$ cat config.mk
export PLATFORM = ihp-sg13g2
export DESIGN_NAME = extbus_arbiter
export DESIGN_NICKNAME = d
export VERILOG_FILES = /design/src/rtl/extbus_arbiter.sv
export SDC_FILE = /design/constraint.sdc
export NUM_CORES = 1
export LEC_CHECK = 0
export ABC_AREA = 0
export BUFFER_PORTS_ARGS = -buffer_cell sg13g2_buf_1
export CAP_MARGIN = 20
export CORE_UTILIZATION = 58
export CTS_CLUSTER_DIAMETER = 50
export DETAILED_ROUTE_END_ITERATION = 10
export GPL_ROUTABILITY_DRIVEN = 1
export PLACE_DENSITY_LB_ADDON = 0.2
export SETUP_SLACK_MARGIN = 0.05
export SLEW_MARGIN = 5
export SYNTH_ARGS = -nofsm -noshare
export SYNTH_HDL_FRONTEND = slang
export SYNTH_SLANG_ARGS = --single-unit
$ cat constraint.sdc
create_clock -name clk -period 2.3 [get_ports clk]
set_clock_uncertainty 0.2 [all_clocks]
set_input_delay 0.23 -clock clk [delete_from_list [all_inputs] [get_ports clk]]
set_output_delay 0.23 -clock clk [all_outputs]
set_load 0.1 [all_outputs]
$ cat src/rtl/extbus_arbiter.sv
// +---------------------------------------------------------------------------+
// | extbus_arbiter : round-robin arbiter and byte-serial external bus driver  |
// | Rev 1.0                                                                   |
// +---------------------------------------------------------------------------+
`default_nettype none

module extbus_arbiter #(
  parameter int TURN = 1
) (
  input  logic        clk,
  input  logic        rst_n,
  input  logic        req0,
  input  logic        we0,
  input  logic [31:0] addr0,
  input  logic [31:0] wdata0,
  output logic        ack0,
  input  logic        req1,
  input  logic        we1,
  input  logic [31:0] addr1,
  input  logic [31:0] wdata1,
  output logic        ack1,
  output logic [31:0] rdata,
  output logic [7:0]  bus_out,
  output logic [7:0]  bus_dout,
  output logic [7:0]  bus_oe,
  input  logic [7:0]  bus_din,
  output logic        bus_strobe,
  output logic        busy
);

  typedef enum logic [2:0] {
    S_IDLE  = 3'd0,
    S_ADDR  = 3'd1,
    S_CTRL  = 3'd2,
    S_TURNW = 3'd3,
    S_DATA  = 3'd4,
    S_DONE  = 3'd5
  } state_t;

  localparam logic [1:0] TURN_LAST = (TURN == 0) ? 2'd0 : 2'(TURN - 1);

  state_t      state_q, state_d;
  logic [1:0]  cnt_q, cnt_d;
  logic        id_q, id_d;
  logic        we_q, we_d;
  logic        last_q, last_d;
  logic [31:0] addr_q, addr_d;
  logic [31:0] wdata_q, wdata_d;
  logic [31:0] rdata_q, rdata_d;
  logic [7:0]  bus_out_q, bus_out_d;
  logic [7:0]  bus_dout_q, bus_dout_d;
  logic [7:0]  bus_oe_q, bus_oe_d;
  logic        strobe_q, strobe_d;
  logic        busy_q, busy_d;
  logic        ack0_q, ack0_d;
  logic        ack1_q, ack1_d;
  logic        win;

  // On a tie the requester not served last wins; a lone request always wins.
  assign win = (req0 && req1) ? ~last_q : req1;

  always_comb begin
    state_d = state_q;
    cnt_d   = cnt_q;
    id_d    = id_q;
    we_d    = we_q;
    last_d  = last_q;
    addr_d  = addr_q;
    wdata_d = wdata_q;
    rdata_d = rdata_q;

    case (state_q)
      S_IDLE: begin
        if (req0 || req1) begin
          state_d = S_ADDR;
          cnt_d   = 2'd0;
          id_d    = win;
          we_d    = win ? we1 : we0;
          addr_d  = win ? addr1 : addr0;
          wdata_d = win ? wdata1 : wdata0;
        end
      end
      S_ADDR: begin
        cnt_d = cnt_q + 2'd1;
        if (cnt_q == 2'd3) state_d = S_CTRL;
      end
      S_CTRL: begin
        cnt_d   = 2'd0;
        state_d = (TURN == 0) ? S_DATA : S_TURNW;
      end
      S_TURNW: begin
        if (cnt_q == TURN_LAST) begin
          cnt_d   = 2'd0;
          state_d = S_DATA;
        end else begin
          cnt_d = cnt_q + 2'd1;
        end
      end
      S_DATA: begin
        if (!we_q) rdata_d[{cnt_q, 3'b000} +: 8] = bus_din;
        cnt_d = cnt_q + 2'd1;
        if (cnt_q == 2'd3) state_d = S_DONE;
      end
      S_DONE: begin
        state_d = S_IDLE;
        last_d  = id_q;
      end
      default: state_d = S_IDLE;
    endcase
  end

  // Outputs are decoded from next-state values so the registered pins line
  // up with the state they describe.
  always_comb begin
    bus_out_d  = 8'h00;
    bus_dout_d = 8'h00;
    bus_oe_d   = 8'h00;
    strobe_d   = 1'b0;
    ack0_d     = 1'b0;
    ack1_d     = 1'b0;
    busy_d     = (state_d != S_IDLE);

    case (state_d)
      S_ADDR: begin
        bus_out_d = addr_d[{cnt_d, 3'b000} +: 8];
        strobe_d  = (cnt_d == 2'd0);
      end
      S_CTRL: bus_out_d = {6'b000000, id_d, we_d};
      S_DATA: begin
        if (we_d) begin
          bus_dout_d = wdata_d[{cnt_d, 3'b000} +: 8];
          bus_oe_d   = 8'hFF;
        end
      end
      S_DONE: begin
        ack0_d = ~id_d;
        ack1_d = id_d;
      end
      default: ;
    endcase
  end

  always_ff @(posedge clk or negedge rst_n) begin
    if (!rst_n) begin
      state_q    <= S_IDLE;
      cnt_q      <= 2'd0;
      id_q       <= 1'b0;
      we_q       <= 1'b0;
      last_q     <= 1'b1;
      addr_q     <= 32'h0;
      wdata_q    <= 32'h0;
      rdata_q    <= 32'h0;
      bus_out_q  <= 8'h00;
      bus_dout_q <= 8'h00;
      bus_oe_q   <= 8'h00;
      strobe_q   <= 1'b0;
      busy_q     <= 1'b0;
      ack0_q     <= 1'b0;
      ack1_q     <= 1'b0;
    end else begin
      state_q    <= state_d;
      cnt_q      <= cnt_d;
      id_q       <= id_d;
      we_q       <= we_d;
      last_q     <= last_d;
      addr_q     <= addr_d;
      wdata_q    <= wdata_d;
      rdata_q    <= rdata_d;
      bus_out_q  <= bus_out_d;
      bus_dout_q <= bus_dout_d;
      bus_oe_q   <= bus_oe_d;
      strobe_q   <= strobe_d;
      busy_q     <= busy_d;
      ack0_q     <= ack0_d;
      ack1_q     <= ack1_d;
    end
  end

  assign ack0       = ack0_q;
  assign ack1       = ack1_q;
  assign rdata      = rdata_q;
  assign bus_out    = bus_out_q;
  assign bus_dout   = bus_dout_q;
  assign bus_oe     = bus_oe_q;
  assign bus_strobe = strobe_q;
  assign busy       = busy_q;

endmodule

`default_nettype wire
$ cat ihp-sg13g2_excerpts/config.mk
# Excerpt of ihp-sg13g2/config.mk
# The design's config.mk overrides what is set with ?=.
export DONT_USE_CELLS += \
sg13g2_lgcp_1 \
sg13g2_sighold \
sg13g2_slgcp_1 \
sg13g2_dfrbp_2
export CORE_MARGIN ?= 17.5
export PLACE_DENSITY ?= 0.65
export MIN_ROUTING_LAYER    ?= Metal2
export MAX_ROUTING_LAYER    ?= Metal5
$ cat ihp-sg13g2_excerpts/tech.lef
# Excerpt of ihp-sg13g2/lef/sg13g2_tech.lef
LAYER Metal1
  TYPE ROUTING ;
  DIRECTION HORIZONTAL ;
  PITCH 0.42 ;
  WIDTH 0.16 ;
END Metal1
LAYER Metal2
  TYPE ROUTING ;
  DIRECTION VERTICAL ;
  PITCH 0.48 ;
  WIDTH 0.20 ;
END Metal2
LAYER Metal3
  TYPE ROUTING ;
  DIRECTION HORIZONTAL ;
  PITCH 0.42 ;
  WIDTH 0.20 ;
END Metal3
LAYER Metal4
  TYPE ROUTING ;
  DIRECTION VERTICAL ;
  PITCH 0.48 ;
  WIDTH 0.20 ;
END Metal4
LAYER Metal5
  TYPE ROUTING ;
  DIRECTION HORIZONTAL ;
  PITCH 0.42 ;
  WIDTH 0.20 ;
END Metal5
# Excerpt of ihp-sg13g2/lef/sg13g2_stdcell.lef
SITE CoreSite
  CLASS CORE ;
  SIZE 0.48 BY 3.78 ;
END CoreSite
$ cat ihp-sg13g2_excerpts/setRC.tcl
# Excerpt of ihp-sg13g2/setRC.tcl
# Resistance in kohm and capacitance in pF, per um of wire. Final timing uses extracted values instead.
set_layer_rc -layer Metal2 -resistance 2.53519E-03 -capacitance 1.69121E-04
set_layer_rc -layer Metal3 -resistance 1.54329E-03 -capacitance 1.82832E-04
set_layer_rc -layer Metal4 -resistance 6.31424E-04 -capacitance 1.66454E-04
set_layer_rc -layer Metal5 -resistance 6.84051E-04 -capacitance 8.57431E-05
set_wire_rc -signal -resistance 2.07259E-03 -capacitance 1.73072E-04
set_wire_rc -clock -resistance 2.48603E-03 -capacitance 1.44812E-04
$ cat ihp-sg13g2_excerpts/cells.lib
/* An excerpt, not the whole library; the values are those that the flow read. It holds, for a
   selection of cell families, the type with the most total area after synthesis (run 1). Some cells
   of the worst setup path after layout (run 1) are included. Delay tables are given for some arcs
   of that path, cut to the rows and columns near its slews and loads. Further tables are examples,
   with their first few index points only. Everything else is left out. */
/* ihp-sg13g2/lib/sg13g2_stdcell_typ_1p20V_25C.lib */
library (sg13g2_stdcell_typ_1p20V_25C) {
  delay_model : table_lookup;
  capacitive_load_unit (1,pf);
  leakage_power_unit : "1pW";
  time_unit : "1ns";
  voltage_unit : "1V";
  nom_temperature : 25;
  nom_voltage : 1.2;
  operating_conditions (sg13g2_stdcell_typ_1p20V_25C) {
    process : 1;
    temperature : 25;
    voltage : 1.2;
  }
  power_lut_template (POWER_7x7ds1) {
    variable_1 : input_transition_time;
    variable_2 : total_output_net_capacitance;
  }
  lu_table_template (TIMING_DELAY_7x7ds1) {
    variable_1 : input_net_transition;
    variable_2 : total_output_net_capacitance;
  }
  power_lut_template (passive_POWER_7x1ds1) {
    variable_1 : input_transition_time;
  }
  cell (sg13g2_and2_1) {
    area : 9.072;
    pin (X) {
      direction : "output";
      function : "(A*B)";
      timing () {
        related_pin : "B";
        timing_sense : positive_unate;
        timing_type : combinational;
        cell_rise (TIMING_DELAY_7x7ds1) {
          index_1 ("0.0186, 0.0966");
          index_2 ("0.0234, 0.039, 0.0648");
          values ( \
            "0.139707, 0.183297, 0.254913", \
            "0.171414, 0.21506, 0.286705" \
          );
        }
      }
    }
    pin (A) {
      direction : "input";
      capacitance : 0.00254256;
      rise_capacitance : 0.00254437;
      fall_capacitance : 0.00254074;
    }
    pin (B) {
      direction : "input";
      capacitance : 0.00253612;
      rise_capacitance : 0.0025895;
      fall_capacitance : 0.00248274;
    }
  }
  cell (sg13g2_buf_2) {
    area : 9.072;
    pin (X) {
      direction : "output";
      function : "A";
      timing () {
        related_pin : "A";
        timing_sense : positive_unate;
        timing_type : combinational;
        cell_rise (TIMING_DELAY_7x7ds1) {
          index_1 ("0.0966, 0.174");
          index_2 ("0.001, 0.0468, 0.078");
          values ( \
            "0.0935084, 0.164723, 0.20844", \
            "0.117733, 0.190429, 0.234213" \
          );
        }
      }
    }
    pin (A) {
      direction : "input";
      capacitance : 0.00261926;
      rise_capacitance : 0.002663;
      fall_capacitance : 0.00257552;
    }
  }
  cell (sg13g2_buf_4) {
    area : 14.5152;
    cell_leakage_power : 337.354;
    pin (X) {
      direction : "output";
      function : "A";
    }
    pin (A) {
      direction : "input";
      capacitance : 0.00370215;
      rise_capacitance : 0.0038592;
      fall_capacitance : 0.00354511;
    }
  }
  cell (sg13g2_dfrbpq_1) {
    area : 48.9888;
    cell_leakage_power : 510.516;
    pin (Q) {
      direction : "output";
      function : "IQ";
      timing () {
        related_pin : "CLK";
        timing_sense : non_unate;
        timing_type : rising_edge;
        cell_rise (TIMING_DELAY_7x7ds1) {
          index_1 ("0.0186, 0.0966, 0.174");
          index_2 ("0.001, 0.0234");
          values ( \
            "0.156312, 0.221556", \
            "0.193883, 0.259702", \
            "0.219552, 0.28525" \
          );
        }
      }
    }
    pin (CLK) {
      direction : "input";
      capacitance : 0.00276968;
      rise_capacitance : 0.00296935;
      fall_capacitance : 0.00253673;
      internal_power () {
        rise_power (passive_POWER_7x1ds1) {
          index_1 ("0.0186, 0.0966, 0.174");
          values ( \
            "0.0110468, 0.0106605, 0.0106869" \
          );
        }
      }
    }
    pin (D) {
      direction : "input";
      capacitance : 0.00141962;
      rise_capacitance : 0.00140953;
      fall_capacitance : 0.00142972;
    }
    pin (RESET_B) {
      direction : "input";
      capacitance : 0.00508666;
      rise_capacitance : 0.00509659;
      fall_capacitance : 0.00507838;
    }
    ff (IQ,IQN) {
      clear : "RESET_B'";
      clocked_on : "CLK";
      next_state : "D";
    }
  }
  cell (sg13g2_inv_1) {
    area : 5.4432;
    cell_leakage_power : 63.0032;
    pin (Y) {
      direction : "output";
      function : "!(A)";
    }
    pin (A) {
      direction : "input";
      capacitance : 0.00286745;
      rise_capacitance : 0.0029192;
      fall_capacitance : 0.00281571;
    }
  }
  cell (sg13g2_mux2_1) {
    area : 18.144;
    cell_leakage_power : 246.339;
    pin (X) {
      direction : "output";
      function : "(!S*A0)+(S*A1)";
      timing () {
        related_pin : "A1";
        timing_sense : positive_unate;
        timing_type : combinational;
        cell_fall (TIMING_DELAY_7x7ds1) {
          index_1 ("0.0186, 0.0966, 0.174");
          index_2 ("0.001, 0.0234");
          values ( \
            "0.0969935, 0.171768", \
            "0.128675, 0.204437", \
            "0.152699, 0.230586" \
          );
        }
      }
      internal_power () {
        related_pin : "S";
        rise_power (POWER_7x7ds1) {
          index_1 ("0.0186, 0.0966");
          index_2 ("0.001, 0.0234");
          values ( \
            "0.00907677, 0.00945737", \
            "0.00898543, 0.00934673" \
          );
        }
      }
    }
    pin (A0) {
      direction : "input";
      capacitance : 0.00278055;
      rise_capacitance : 0.00282301;
      fall_capacitance : 0.00273808;
    }
    pin (A1) {
      direction : "input";
      capacitance : 0.00288461;
      rise_capacitance : 0.0029269;
      fall_capacitance : 0.00284232;
    }
    pin (S) {
      direction : "input";
      capacitance : 0.00505031;
      rise_capacitance : 0.00509659;
      fall_capacitance : 0.00500403;
    }
  }
  cell (sg13g2_nand2b_2) {
    area : 14.5152;
    pin (Y) {
      direction : "output";
      function : "!(!A_N*B)";
      timing () {
        related_pin : "A_N";
        timing_sense : positive_unate;
        timing_type : combinational;
        cell_rise (TIMING_DELAY_7x7ds1) {
          index_1 ("0.0186, 0.0966");
          index_2 ("0.001, 0.0468");
          values ( \
            "0.0679004, 0.13623", \
            "0.107314, 0.176272" \
          );
        }
      }
    }
    pin (A_N) {
      direction : "input";
      capacitance : 0.00219968;
      rise_capacitance : 0.00223209;
      fall_capacitance : 0.00216728;
    }
    pin (B) {
      direction : "input";
      capacitance : 0.00561566;
      rise_capacitance : 0.00570838;
      fall_capacitance : 0.00552294;
    }
  }
  cell (sg13g2_o21ai_1) {
    area : 9.072;
    cell_leakage_power : 126.64;
    pin (Y) {
      direction : "output";
      function : "!((A1+A2)*B1)";
    }
    pin (A1) {
      direction : "input";
      capacitance : 0.00337155;
      rise_capacitance : 0.00346418;
      fall_capacitance : 0.00327892;
    }
    pin (A2) {
      direction : "input";
      capacitance : 0.0033406;
      rise_capacitance : 0.00352754;
      fall_capacitance : 0.00315366;
    }
    pin (B1) {
      direction : "input";
      capacitance : 0.00320963;
      rise_capacitance : 0.00329962;
      fall_capacitance : 0.00311964;
    }
  }
}
Yosys cells after proc, flatten, opt, wreduce, memory -nomap -nowiden. Cells that the tools add are included.

Add/sub/neg operators: 2. Multipliers: 0. Divide/modulo/power cells: 0. Order comparisons: 0. Eq/ne operators: 10. Shifts and indexed selects: 4. Mux-type cells: 29. Bitwise operators: 3. Reductions and logical operators: 8.

Operators by type and width (count): 32-bit 2-to-1 mux (6); 32-bit by 6-bit indexed part select with 8-bit output (2); 32-bit bitwise mux (1); 8-bit 2-to-1 mux (4); 8-bit by 7-bit variable shift with 32-bit output (first input constant) (1); 8-bit by 7-bit indexed part select with 32-bit output (1); 8-bit case mux with 2 select lines (1); 3-bit case mux with 5 select lines (1); 3-bit == test (second input constant) (4); 3-bit 2-to-1 mux (4); 3-bit by 2-bit == test with 1-bit output (second input constant) (3); 1-bit 2-to-1 mux (9); 2-bit case mux with 4 select lines (1); 5-bit negation with 7-bit output (1); 3-bit by 1-bit == test with 1-bit output (second input constant) (2); 2-bit zero test (2); 2-bit 2-to-1 mux (2); 3-bit zero test (1); 1-bit inverter (3); 3-bit nonzero test (1); 2-bit by 1-bit adder with 2-bit output (second input constant) (1); 2-bit == test (second input constant) (1); 2-bit AND reduction (1); 2-bit OR reduction (1); other kinds (2) (2).

Register bits after elaboration: 132. Latch bits: 0. Bits in writable memories: 0. Bits in read-only memories: 0. Input port bits: 142. Output and inout port bits: 60. Word-level logic and storage cells: 71. Memories: 0.

Longest topological paths before layout. Gate-level depths: netlist (run 1).

Depth in word-level cells: 8. Gate-level depth with buffers: 10. Depth with buffers taken out: 6.

Least setup slack after synthesis (run 1). No wires, ideal clock.

Path kind: input to register. Start point: input port req0. End point: register bus_out_q[6], in the netlist bus_out[6]. Library setup time: 0.118 ns. Arrival time: 1.122 ns. Required time: 1.982 ns. Slack: 0.860 ns. Stages: 9. Path buffers: 3. Cell sequence: buf_4 > nor2_1 > nand4_1 > nand4_1 > buf_4 > buf_8 > mux4_1 > a22oi_1 > inv_1.

Word-level cells in the longest chain between the ends: 7. Elaborated cells on any way between the ends: 14. Classes of those cells: eq/ne: 2; shift: 1; mux: 9; reduce/logical: 2.

RTL lines: start, declared (line 12) `input logic req0,`; 1-bit logical AND (line 60) `assign win = (req0 && req1) ? ~last_q : req1;`; 1-bit 2-to-1 mux (line 60); 32-bit 2-to-1 mux (line 79) `addr_d = win ? addr1 : addr0;`; 32-bit 2-to-1 mux (line 74) `if (req0 || req1) begin`; 32-bit 2-to-1 mux (line 72) `case (state_q)`; 32-bit by 6-bit indexed part select with 8-bit output (line 125) `bus_out_d = addr_d[{cnt_d, 3'b000} +: 8];`; 8-bit case mux with 2 select lines * (line 123) `case (state_d)`; net bus_out_d[6] (line 50) `logic [7:0] bus_out_q, bus_out_d;`; end signal, assigned (line 169) `bus_out_q <= bus_out_d;`; end, declared (line 50).

The timed path passes the listed nets; every way through them passes the cells marked *. A chain may end at the register's enable or synchronous reset.

Worst setup path after layout (run 1).
Start point: register last_q. End point: register wdata_q[20].

Word-level cells in the longest chain between the ends: 5.

RTL lines: start, declared (line 46) `logic last_q, last_d;`; start signal, assigned (line 165) `last_q <= last_d;`; 1-bit inverter (line 60); 1-bit 2-to-1 mux (line 60); 32-bit 2-to-1 mux (line 80) `wdata_d = win ? wdata1 : wdata0;`; 32-bit 2-to-1 mux (line 74); 32-bit 2-to-1 mux (line 72); net wdata_d[20] (line 48) `logic [31:0] wdata_q, wdata_d;`; end signal, assigned (line 167) `wdata_q <= wdata_d;`; end, declared (line 48).

The timed path passes the listed nets, and every way through them passes these cells.

Use of the excerpt's cells after synthesis (run 1).
Instances and area: dfrbpq_1 (count 125, total area 6123.6 sq um); mux2_1 (count 153, total area 2776.0 sq um); buf_4 (count 19, total area 275.8 sq um); o21ai_1 (count 20, total area 181.4 sq um); inv_1 (count 30, total area 163.3 sq um); buf_2 (count 7, total area 63.5 sq um); nand2b_2 (count 2, total area 29.0 sq um); and2_1 (count 3, total area 27.2 sq um); types not in the excerpt (26) (count 136, total area 2302.1 sq um); all cells (count 495, total area 11942.0 sq um).

Cell delays on the worst setup path of the routed design (run 1). Extracted parasitics: loads include the wires, and delays are computed at the effective capacitance, not at the whole load.

Path kind: register to register. Launch clock arrival: 0.3602 ns.

Arcs: dfrbpq_1 (arc CLK to Q, edges rise to rise, wire delay to the input 0.0000 ns, slew at the input 0.0219 ns, fanout 3, output load 0.0113 pF, cell delay 0.1879 ns); nand2b_2 (arc A_N to Y, edges rise to rise, wire delay to the input 0.0000 ns, slew at the input 0.0551 ns, fanout 2, output load 0.0084 pF, cell delay 0.0974 ns); and2_1 (arc B to X, edges rise to rise, wire delay to the input 0.0001 ns, slew at the input 0.0402 ns, fanout 6, output load 0.0395 pF, cell delay 0.1928 ns); buf_2 (arc A to X, edges rise to rise, wire delay to the input 0.0010 ns, slew at the input 0.1672 ns, fanout 6, output load 0.0474 pF, cell delay 0.1886 ns); buf_1 (arc A to X, edges rise to rise, wire delay to the input 0.0010 ns, slew at the input 0.1045 ns, fanout 8, output load 0.0580 pF, cell delay 0.2473 ns); mux2_1 (arc S to X, edges rise to fall, wire delay to the input 0.0006 ns, slew at the input 0.2401 ns, fanout 2, output load 0.0086 pF, cell delay 0.2284 ns); dlygate4sd3_1 (arc A to X, edges fall to fall, wire delay to the input 0.0001 ns, slew at the input 0.0495 ns, fanout 1, output load 0.0050 pF, cell delay 0.3900 ns); mux2_1 (arc A1 to X, edges fall to fall, wire delay to the input 0.0000 ns, slew at the input 0.0425 ns, fanout 1, output load 0.0070 pF, cell delay 0.1268 ns).

Arrival time: 2.0223 ns. Required time: 2.3368 ns. Slack: 0.3145 ns.

==> results of run 1 <==
==> synthesized netlist by cell type, types with 2 or more instances <==
library cell and n:
o21ai_1 20, nor2_1 8, nand2_1 11, mux2_1 153, buf_1 8, a21oi_1 6, mux4_1 28, buf_8 10
and2_1 3, nor4_1 8, buf_2 7, nor2b_1 3, buf_4 19, a221oi_1 5, nand2b_1 8, inv_1 30
nor3_2 2, nor3_1 2, a22oi_1 10, nand3b_1 2, nand3_1 11, dfrbpq_1 125, nor2_2 2, nand2b_2 2
nand4_1 3
==> where the power goes <==
part	total (uW)	internal (uW)	switching [uW]
Sequential	4560	4250	316
Clock	2890	2060	829
Combinational	4490	2000	2490
==> registers in the layout, summed over array words and instances, names as in the netlist, 2 cells and up <==
register  flops
bus_dout      8
bus_out       8
state_q       3
cnt_q         2
wdata_q      32
addr_q       32
rdata        32
==> critical path, stage by stage, from the launching register on <==
cell and delay, ps:
dfrbpq_1 190, nand2b_2 100, and2_1 190, buf_2 190
buf_1 250, mux2_1 230, dlygate4sd3_1 390, mux2_1 130
==> cell families (layout without fill, tap and decap cells) <==
logic type                after synthesis  in the layout  share of synthesized area, %
AOI/OAI and AO/OA                      42             42                          3.60
xor gates and xnor gates                1              1                         0.122
buffers and inverters                  76            464                          7.20
DFF                                   125            125                          51.3
muxes                                 181            181                          32.2
and+or+nand+nor                        70             70                          5.62
==> timing repair <==
item / CTS / global route
endpoints found under the hold margin: 89 / 0
setup buffers: 0 / 0
hold buffers: 112 / 0
==> layout make-up <==
class	count	area, um^2
clock buffer	49	1500
clock inverter	3	16.3
fill	625	3410
inverter	31	181
multi-input combinational	294	4960
sequential	125	6120
timing repair buffer	381	3810
==> per-stage QoR <==
step	total power, uW	area [um^2]
after floorplan	8160	11900
final	11900	16600
after global placement	8630	13200
after CTS	11900	16600
after global routing	12400	16600
after detailed placement	8760	13200
==> routing by layer <==
layer | vias to the layer above | share of wire [%] | track usage, %
Metal5 | - | 0.078 | 0
Metal4 | 3 | 5.2 | 0.852
Metal3 | 176 | 38 | 16.1
Metal2 | 2585 | 57 | 33.4
Metal1 | 2703 | - | -
==> worst max path at each step <==
stage | to | slack (ps) | cells after the start
2_1_floorplan | bus_out[6] | 860 | 9
3_3_place_gp | bus_dout[3] | 490 | 9
3_5_place_dp | bus_dout[6] | 400 | 9
4_1_cts | wdata_q[19] | 320 | 7
5_1_grt | wdata_q[3] | 170 | 7
6_report | wdata_q[20] | 310 | 7
==> metrics.md, run 1 <==
| Metric | Value |
|---|---|
| N_diodes | `0` |
| FMAX | `approximately 0.5 GHz` |
| WL/cell | `32.1 um` |
| Crit path launch | `last_q` |
| Startpoint class of the critical path | `register` |
| Fin crit share | `a little under nine tenths` |
| # Taps | `0` |
| R2R Path End | `wdata_q[20]` |
| DP HPWL | `19.4 mm` |
| Synth Area per Inst | `roughly 24 um^2` |
| Vias in the first global route | `5829` |
| Metal3 WL post-DR | `~11 mm` |
| Top FF cell, synth | `dfrbpq_1` |
| CP Capture Type | `register` |
| GRT Util Overall | `between 10% and 20%` |
| Ys Warns | `1` |
| Hold EP | `wdata_q[25]` |
| Routed wl Metal4 | `~1.5 mm` |
| Critical-path maximum fanout | `8` |
| CTS buffer count | `49` |
| Die W | `between 150 and 200 um` |
| Die area | `31900 um^2` |
| Finished Core Util | `approximately 83%` |
| Worst Max-Slew Pin Slew | `457 ps` |
| Status | `complete, but fails checks` |
| Maximum clock path buffer count | `3` |
| CP Data Arrival Time | `2020 ps` |
| Detailed-route wire length | `roughly 28 mm` |
| Min Tclk post-route | `around 2000 ps` |
| TNS Setup | `0 ps` |
| Row cnt | `37` |
| Hold Vio Cnt, Final | `0` |
| Cell Area, Synth | `about 12000 um^2` |
| Final worst slack | `314 ps` |
| R2R depth | `7` |
| Setup slack, reg-to-reg | `310 ps` |
| Grt total ovfl | `0` |
| Synth unique cells | `34` |
| Fin cells | `883` |
| DRT Pass-1 Iters | `4` |
| First-pass GRT wire length | `43.4 mm` |
| Core Box Area | `20000 um^2` |
| Dpl cells | `slightly above 700` |
| Max IR drop VDD | `7.19 mV` |
| Initial antenna violation count | `0` |
| Resize count post-CTS | `0` |
| Setup WS pre-CTS | `396 ps` |
| H-tree depth | `5` |
| Final GP Congestion | `0.579` |
| Synth top area share | `between 50 and 60%` |
| PD cells | `approximately 700 nW/um^2` |
| Clk slew on worst S/H paths | `~20 ps` |
| Via count | `5467` |
| Most frequent cells in the layout | `259 x buf_1, 153 x mux2_1, 125 x dfrbpq_1` |
| Nets | `1024` |
| Worst slew margin | `81.8%` |
| Setup CP Type | `reg -> reg` |
| Syn Nets | `~640` |
| Clock latency on the worst-skew pair | `360 ps` |
| Yosys top cell by area | `dfrbpq_1` |
| Hold_sp | `wdata1[25]` |
| Port Buffer Count | `around 200` |
| Failing checks | `max-fanout violations` |
| Initial Util | `about three fifths` |
| Vias per inst | `6.19` |
| Synth-to-Final Area Change | `39.0%` |
| Max-slew violation count | `0` |
| CTS tree | `built` |
| Most common cell after layout, fill and taps aside | `buf_1` |
| Hold Path Class | `in -> reg` |
| Die height | `178 um` |
| Unrepaired setup endpoints after global routing | `false` |
| I/O pins | `202` |
| Hold_ws | `7.40 ps` |
| Top cells by area, synth | `dfrbpq_1 51%, mux2_1 23%, mux4_1 8.9%, buf_4 2.3%, buf_8 2.0%` |
| Clock sink total | `between 100 and 150` |
| WL Metal2 | `16.2 mm` |
| Mapped Cells | `between 400 and 500` |
| Required time of the critical path | `about 2300 ps` |
| Root buffer cell | `buf_8` |
| Max-fanout violation count | `1` |
| Synth Register Bits | `approximately 130` |
| DRT iter0 DRCs | `250` |
| Sequential-to-total area share from yosys stat | `51.3%` |
| Worst R2R Start | `last_q` |
| Largest net degree at the start of global routing | `17` |
| Max_cap viols | `0` |
| DR DRC count | `0` |
| Layout cell share with drive strength beyond 1 | `between 7 and 8%` |
| Setup Viol. Count Final | `0` |
| ANT nets after route | `0` |
| WHS Path Cells | `3` |
| Leakage | `0.392 uW` |
Note: power is estimated with default switching activity, not from simulation.
==> inputs of run 2 (changes only) <==
==> constraint.sdc (replaced) <==
create_clock -name clk -period 2.3 [get_ports clk]
set_clock_uncertainty 0.2 [all_clocks]
set_input_delay 0.345 -clock clk [delete_from_list [all_inputs] [get_ports clk]]
set_output_delay 0.345 -clock clk [all_outputs]
set_load 0.1 [all_outputs]
==> run 2 against run 1 <==
  * The flow still finishes with violations (max-fanout violations)
  * Via count is 11% lower
  * Power decreased by 2.2%
  * Largest cell class unchanged
  * Flip-flop and latch count unchanged
  * Die area stayed put
  * Hold slack improved by 31 ps
  * Critical endpoint is now bus_out[2]
  * Setup slack better by 150 ps
  * Non-clock buffer count fell by 100
  * Critical path depth increased by 1
==> metrics.md, run 2 (synthesis results as in run 1) <==
| Metric | Value |
|---|---|
| Status | `complete, but fails checks` |
| Failing checks | `max-fanout violations` |
| Multi-input logic area | `between 4000 and 5000 um^2` |
| N_diodes | `0` |
| CP Capture Type | `register` |
| Max IR drop VDD | `between 6 and 7 mV` |
| Clock sink total | `around 130` |
| Root buffer cell | `buf_8` |
| TNS Setup | `0 ps` |
| R2R Path End | `bus_out[2]` |
| First-pass GRT wire length | `37.3 mm` |
| Synth-to-Final Area Change | `25.4%` |
| Die area | `31900 um^2` |
| CTS tree | `built` |
| Leakage | `around 0.45 uW` |
| Die height | `178 um` |
| WHS Path Cells | `3` |
| DRT Pass-1 Iters | `4` |
| Switching Share | `a little under a third` |
| Setup CP Type | `reg -> reg` |
| Nets | `924` |
| Internal power | `8140 uW` |
| Hold_sp | `addr0[8]` |
| I/O pins | `202` |
| Switching pwr | `3550 uW` |
| Hold Path Class | `in -> reg` |
| CP Data Arrival Time | `around 1900 ps` |
| DP HPWL | `~19 mm` |
| Setup slack, reg-to-reg | `470 ps` |
| Hold EP | `addr_q[8]` |
| ANT nets after route | `0` |
| Initial Util | `between 50% and 60%` |
| Worst Max-Slew Pin Slew | `about 450 ps` |
| Die W | `around 180 um` |
| Port Buffer Count | `approximately 200` |
| Flop pwr share | `38.9%` |
| Max_cap viols | `0` |
| # Taps | `0` |
| Max-slew violation count | `0` |
| Most frequent cells in the layout | `260 x buf_1, 153 x mux2_1, 125 x dfrbpq_1` |
| Unrepaired setup endpoints after global routing | `false` |
| Routed wl Metal4 | `360 um` |
| CTS buffer count | `~50` |
| DR DRC count | `0` |
| Fin crit share | `between 70% and 80%` |
| Setup Viol. Count Final | `0` |
| Startpoint class of the critical path | `register` |
| Row cnt | `37` |
| Vias per inst | `6.20` |
| Layout cell share with drive strength beyond 1 | `8.94%` |
| Grt total ovfl | `0` |
| Sequential Area | `6120 um^2` |
| Clk slew on worst S/H paths | `~20 ps` |
| Design Power | `11700 uW` |
| Maximum clock path buffer count | `3` |
| Critical-path maximum fanout | `8` |
| Initial antenna violation count | `0` |
| DRT iter0 DRCs | `193` |
| Worst R2R Start | `state_q[1]` |
| PD cells | `780 nW/um^2` |
| Clk pwr share | `24.7%` |
| Combinational share of power | `36.4%` |
| WL Metal2 | `13.7 mm` |
| Largest net degree at the start of global routing | `17` |
| Detailed-route wire length | `24.3 mm` |
| H-tree depth | `5` |
| Via count | `4851` |
| Required time of the critical path | `2350 ps` |
| Core Box Area | `20000 um^2` |
| Max-fanout violation count | `1` |
| Min Tclk post-route | `1830 ps` |
| R2R depth | `8` |
| FMAX | `0.546 GHz` |
| Most common cell after layout, fill and taps aside | `buf_1` |
| Vias in the first global route | `5378` |
| Metal3 WL post-DR | `10.3 mm` |
| Final GP Congestion | `0.573` |
| Final-layout fill cell count | `766` |
| GRT Util Overall | `10.3%` |
| Worst slew margin | `between 80 and 90%` |
| Clock latency on the worst-skew pair | `370 ps` |
| Resize count post-CTS | `0` |
| Hold Vio Cnt, Final | `0` |
| WL/cell | `between 30 and 40 um` |
-- run 2: cell count changes in the layout (fill, tap and decap cells not counted), sizes merged --
cell and change:
buf +3, dlygate4sd3 -103
-- run 2: area by class of cell --
class | count | share of cell area, %
Timing Repair Buffer | 281 | 14.6
Inverter | 31 | 1.21
Clock buffer | 49 | 10.0
Multi-Input combinational cell | 294 | 33.1
Clock inverter | 3 | 0.109
Sequential cell | 125 | 40.9
-- run 2: layer usage --
metal,share of wire [%],track usage [%],vias up
Metal1,-,-,2500
Metal4,1.5,0.114,2
Metal5,0.049,0,-
Metal3,42,16.0,90
Metal2,56,26.2,2259
-- run 2: worst max path at each step --
stage / from / endpoint / slack [ps] / cells past startpoint
after CTS: cnt_q[0] / bus_out[4] / 480 / 8
after global placement: req0 / bus_dout[3] / 400 / 9
final: state_q[1] / bus_out[2] / 470 / 8
after floorplan: req0 / bus_out[6] / 740 / 9
after detailed placement: req0 / bus_dout[3] / 350 / 9
after global routing: state_q[1] / bus_dout[3] / 320 / 8
-- run 2: timing repair --
item	in CTS	in global routing
setup endpoints to repair	0	0
setup buffers	0	0
hold endpoints to repair	1	23
hold buffers	1	8
-- run 2: critical path: stages, from the launching register on --
cell and delay (ps):
dfrbpq_1 250, nor3_2 240, nand2_2 230, inv_8 80, buf_8 90, buf_1 210
mux4_1 290, a22oi_1 90, inv_1 40
-- run 2: power by group through the flow --
stage | logic (uW) | registers [uW] | clock network, uW
finish | 4250 | 4550 | 2880
global route | 4500 | 4610 | 3020
CTS | 4260 | 4540 | 2900
detailed placement | 4220 | 4560 | 0
global placement | 4150 | 4530 | 0
floorplan | 2640 | 5520 | 0
-- run 2: metrics by stage --
stage / instance area (um^2) / utilization (%) / worst slack (ps) / hold slack [ps] / cells
finish: 15000 / 74.9 / 467 / 37.9 / 783
global route: 15000 / 74.9 / 318 / 13.8 / 783
CTS: 14800 / 74.2 / 477 / 2.14 / 775
detailed placement: 13300 / 66.5 / 354 / 64.5 / 722
global placement: 13300 / 66.5 / 397 / 65.8 / 722
floorplan: 11900 / - / 745 / 46.8 / 495
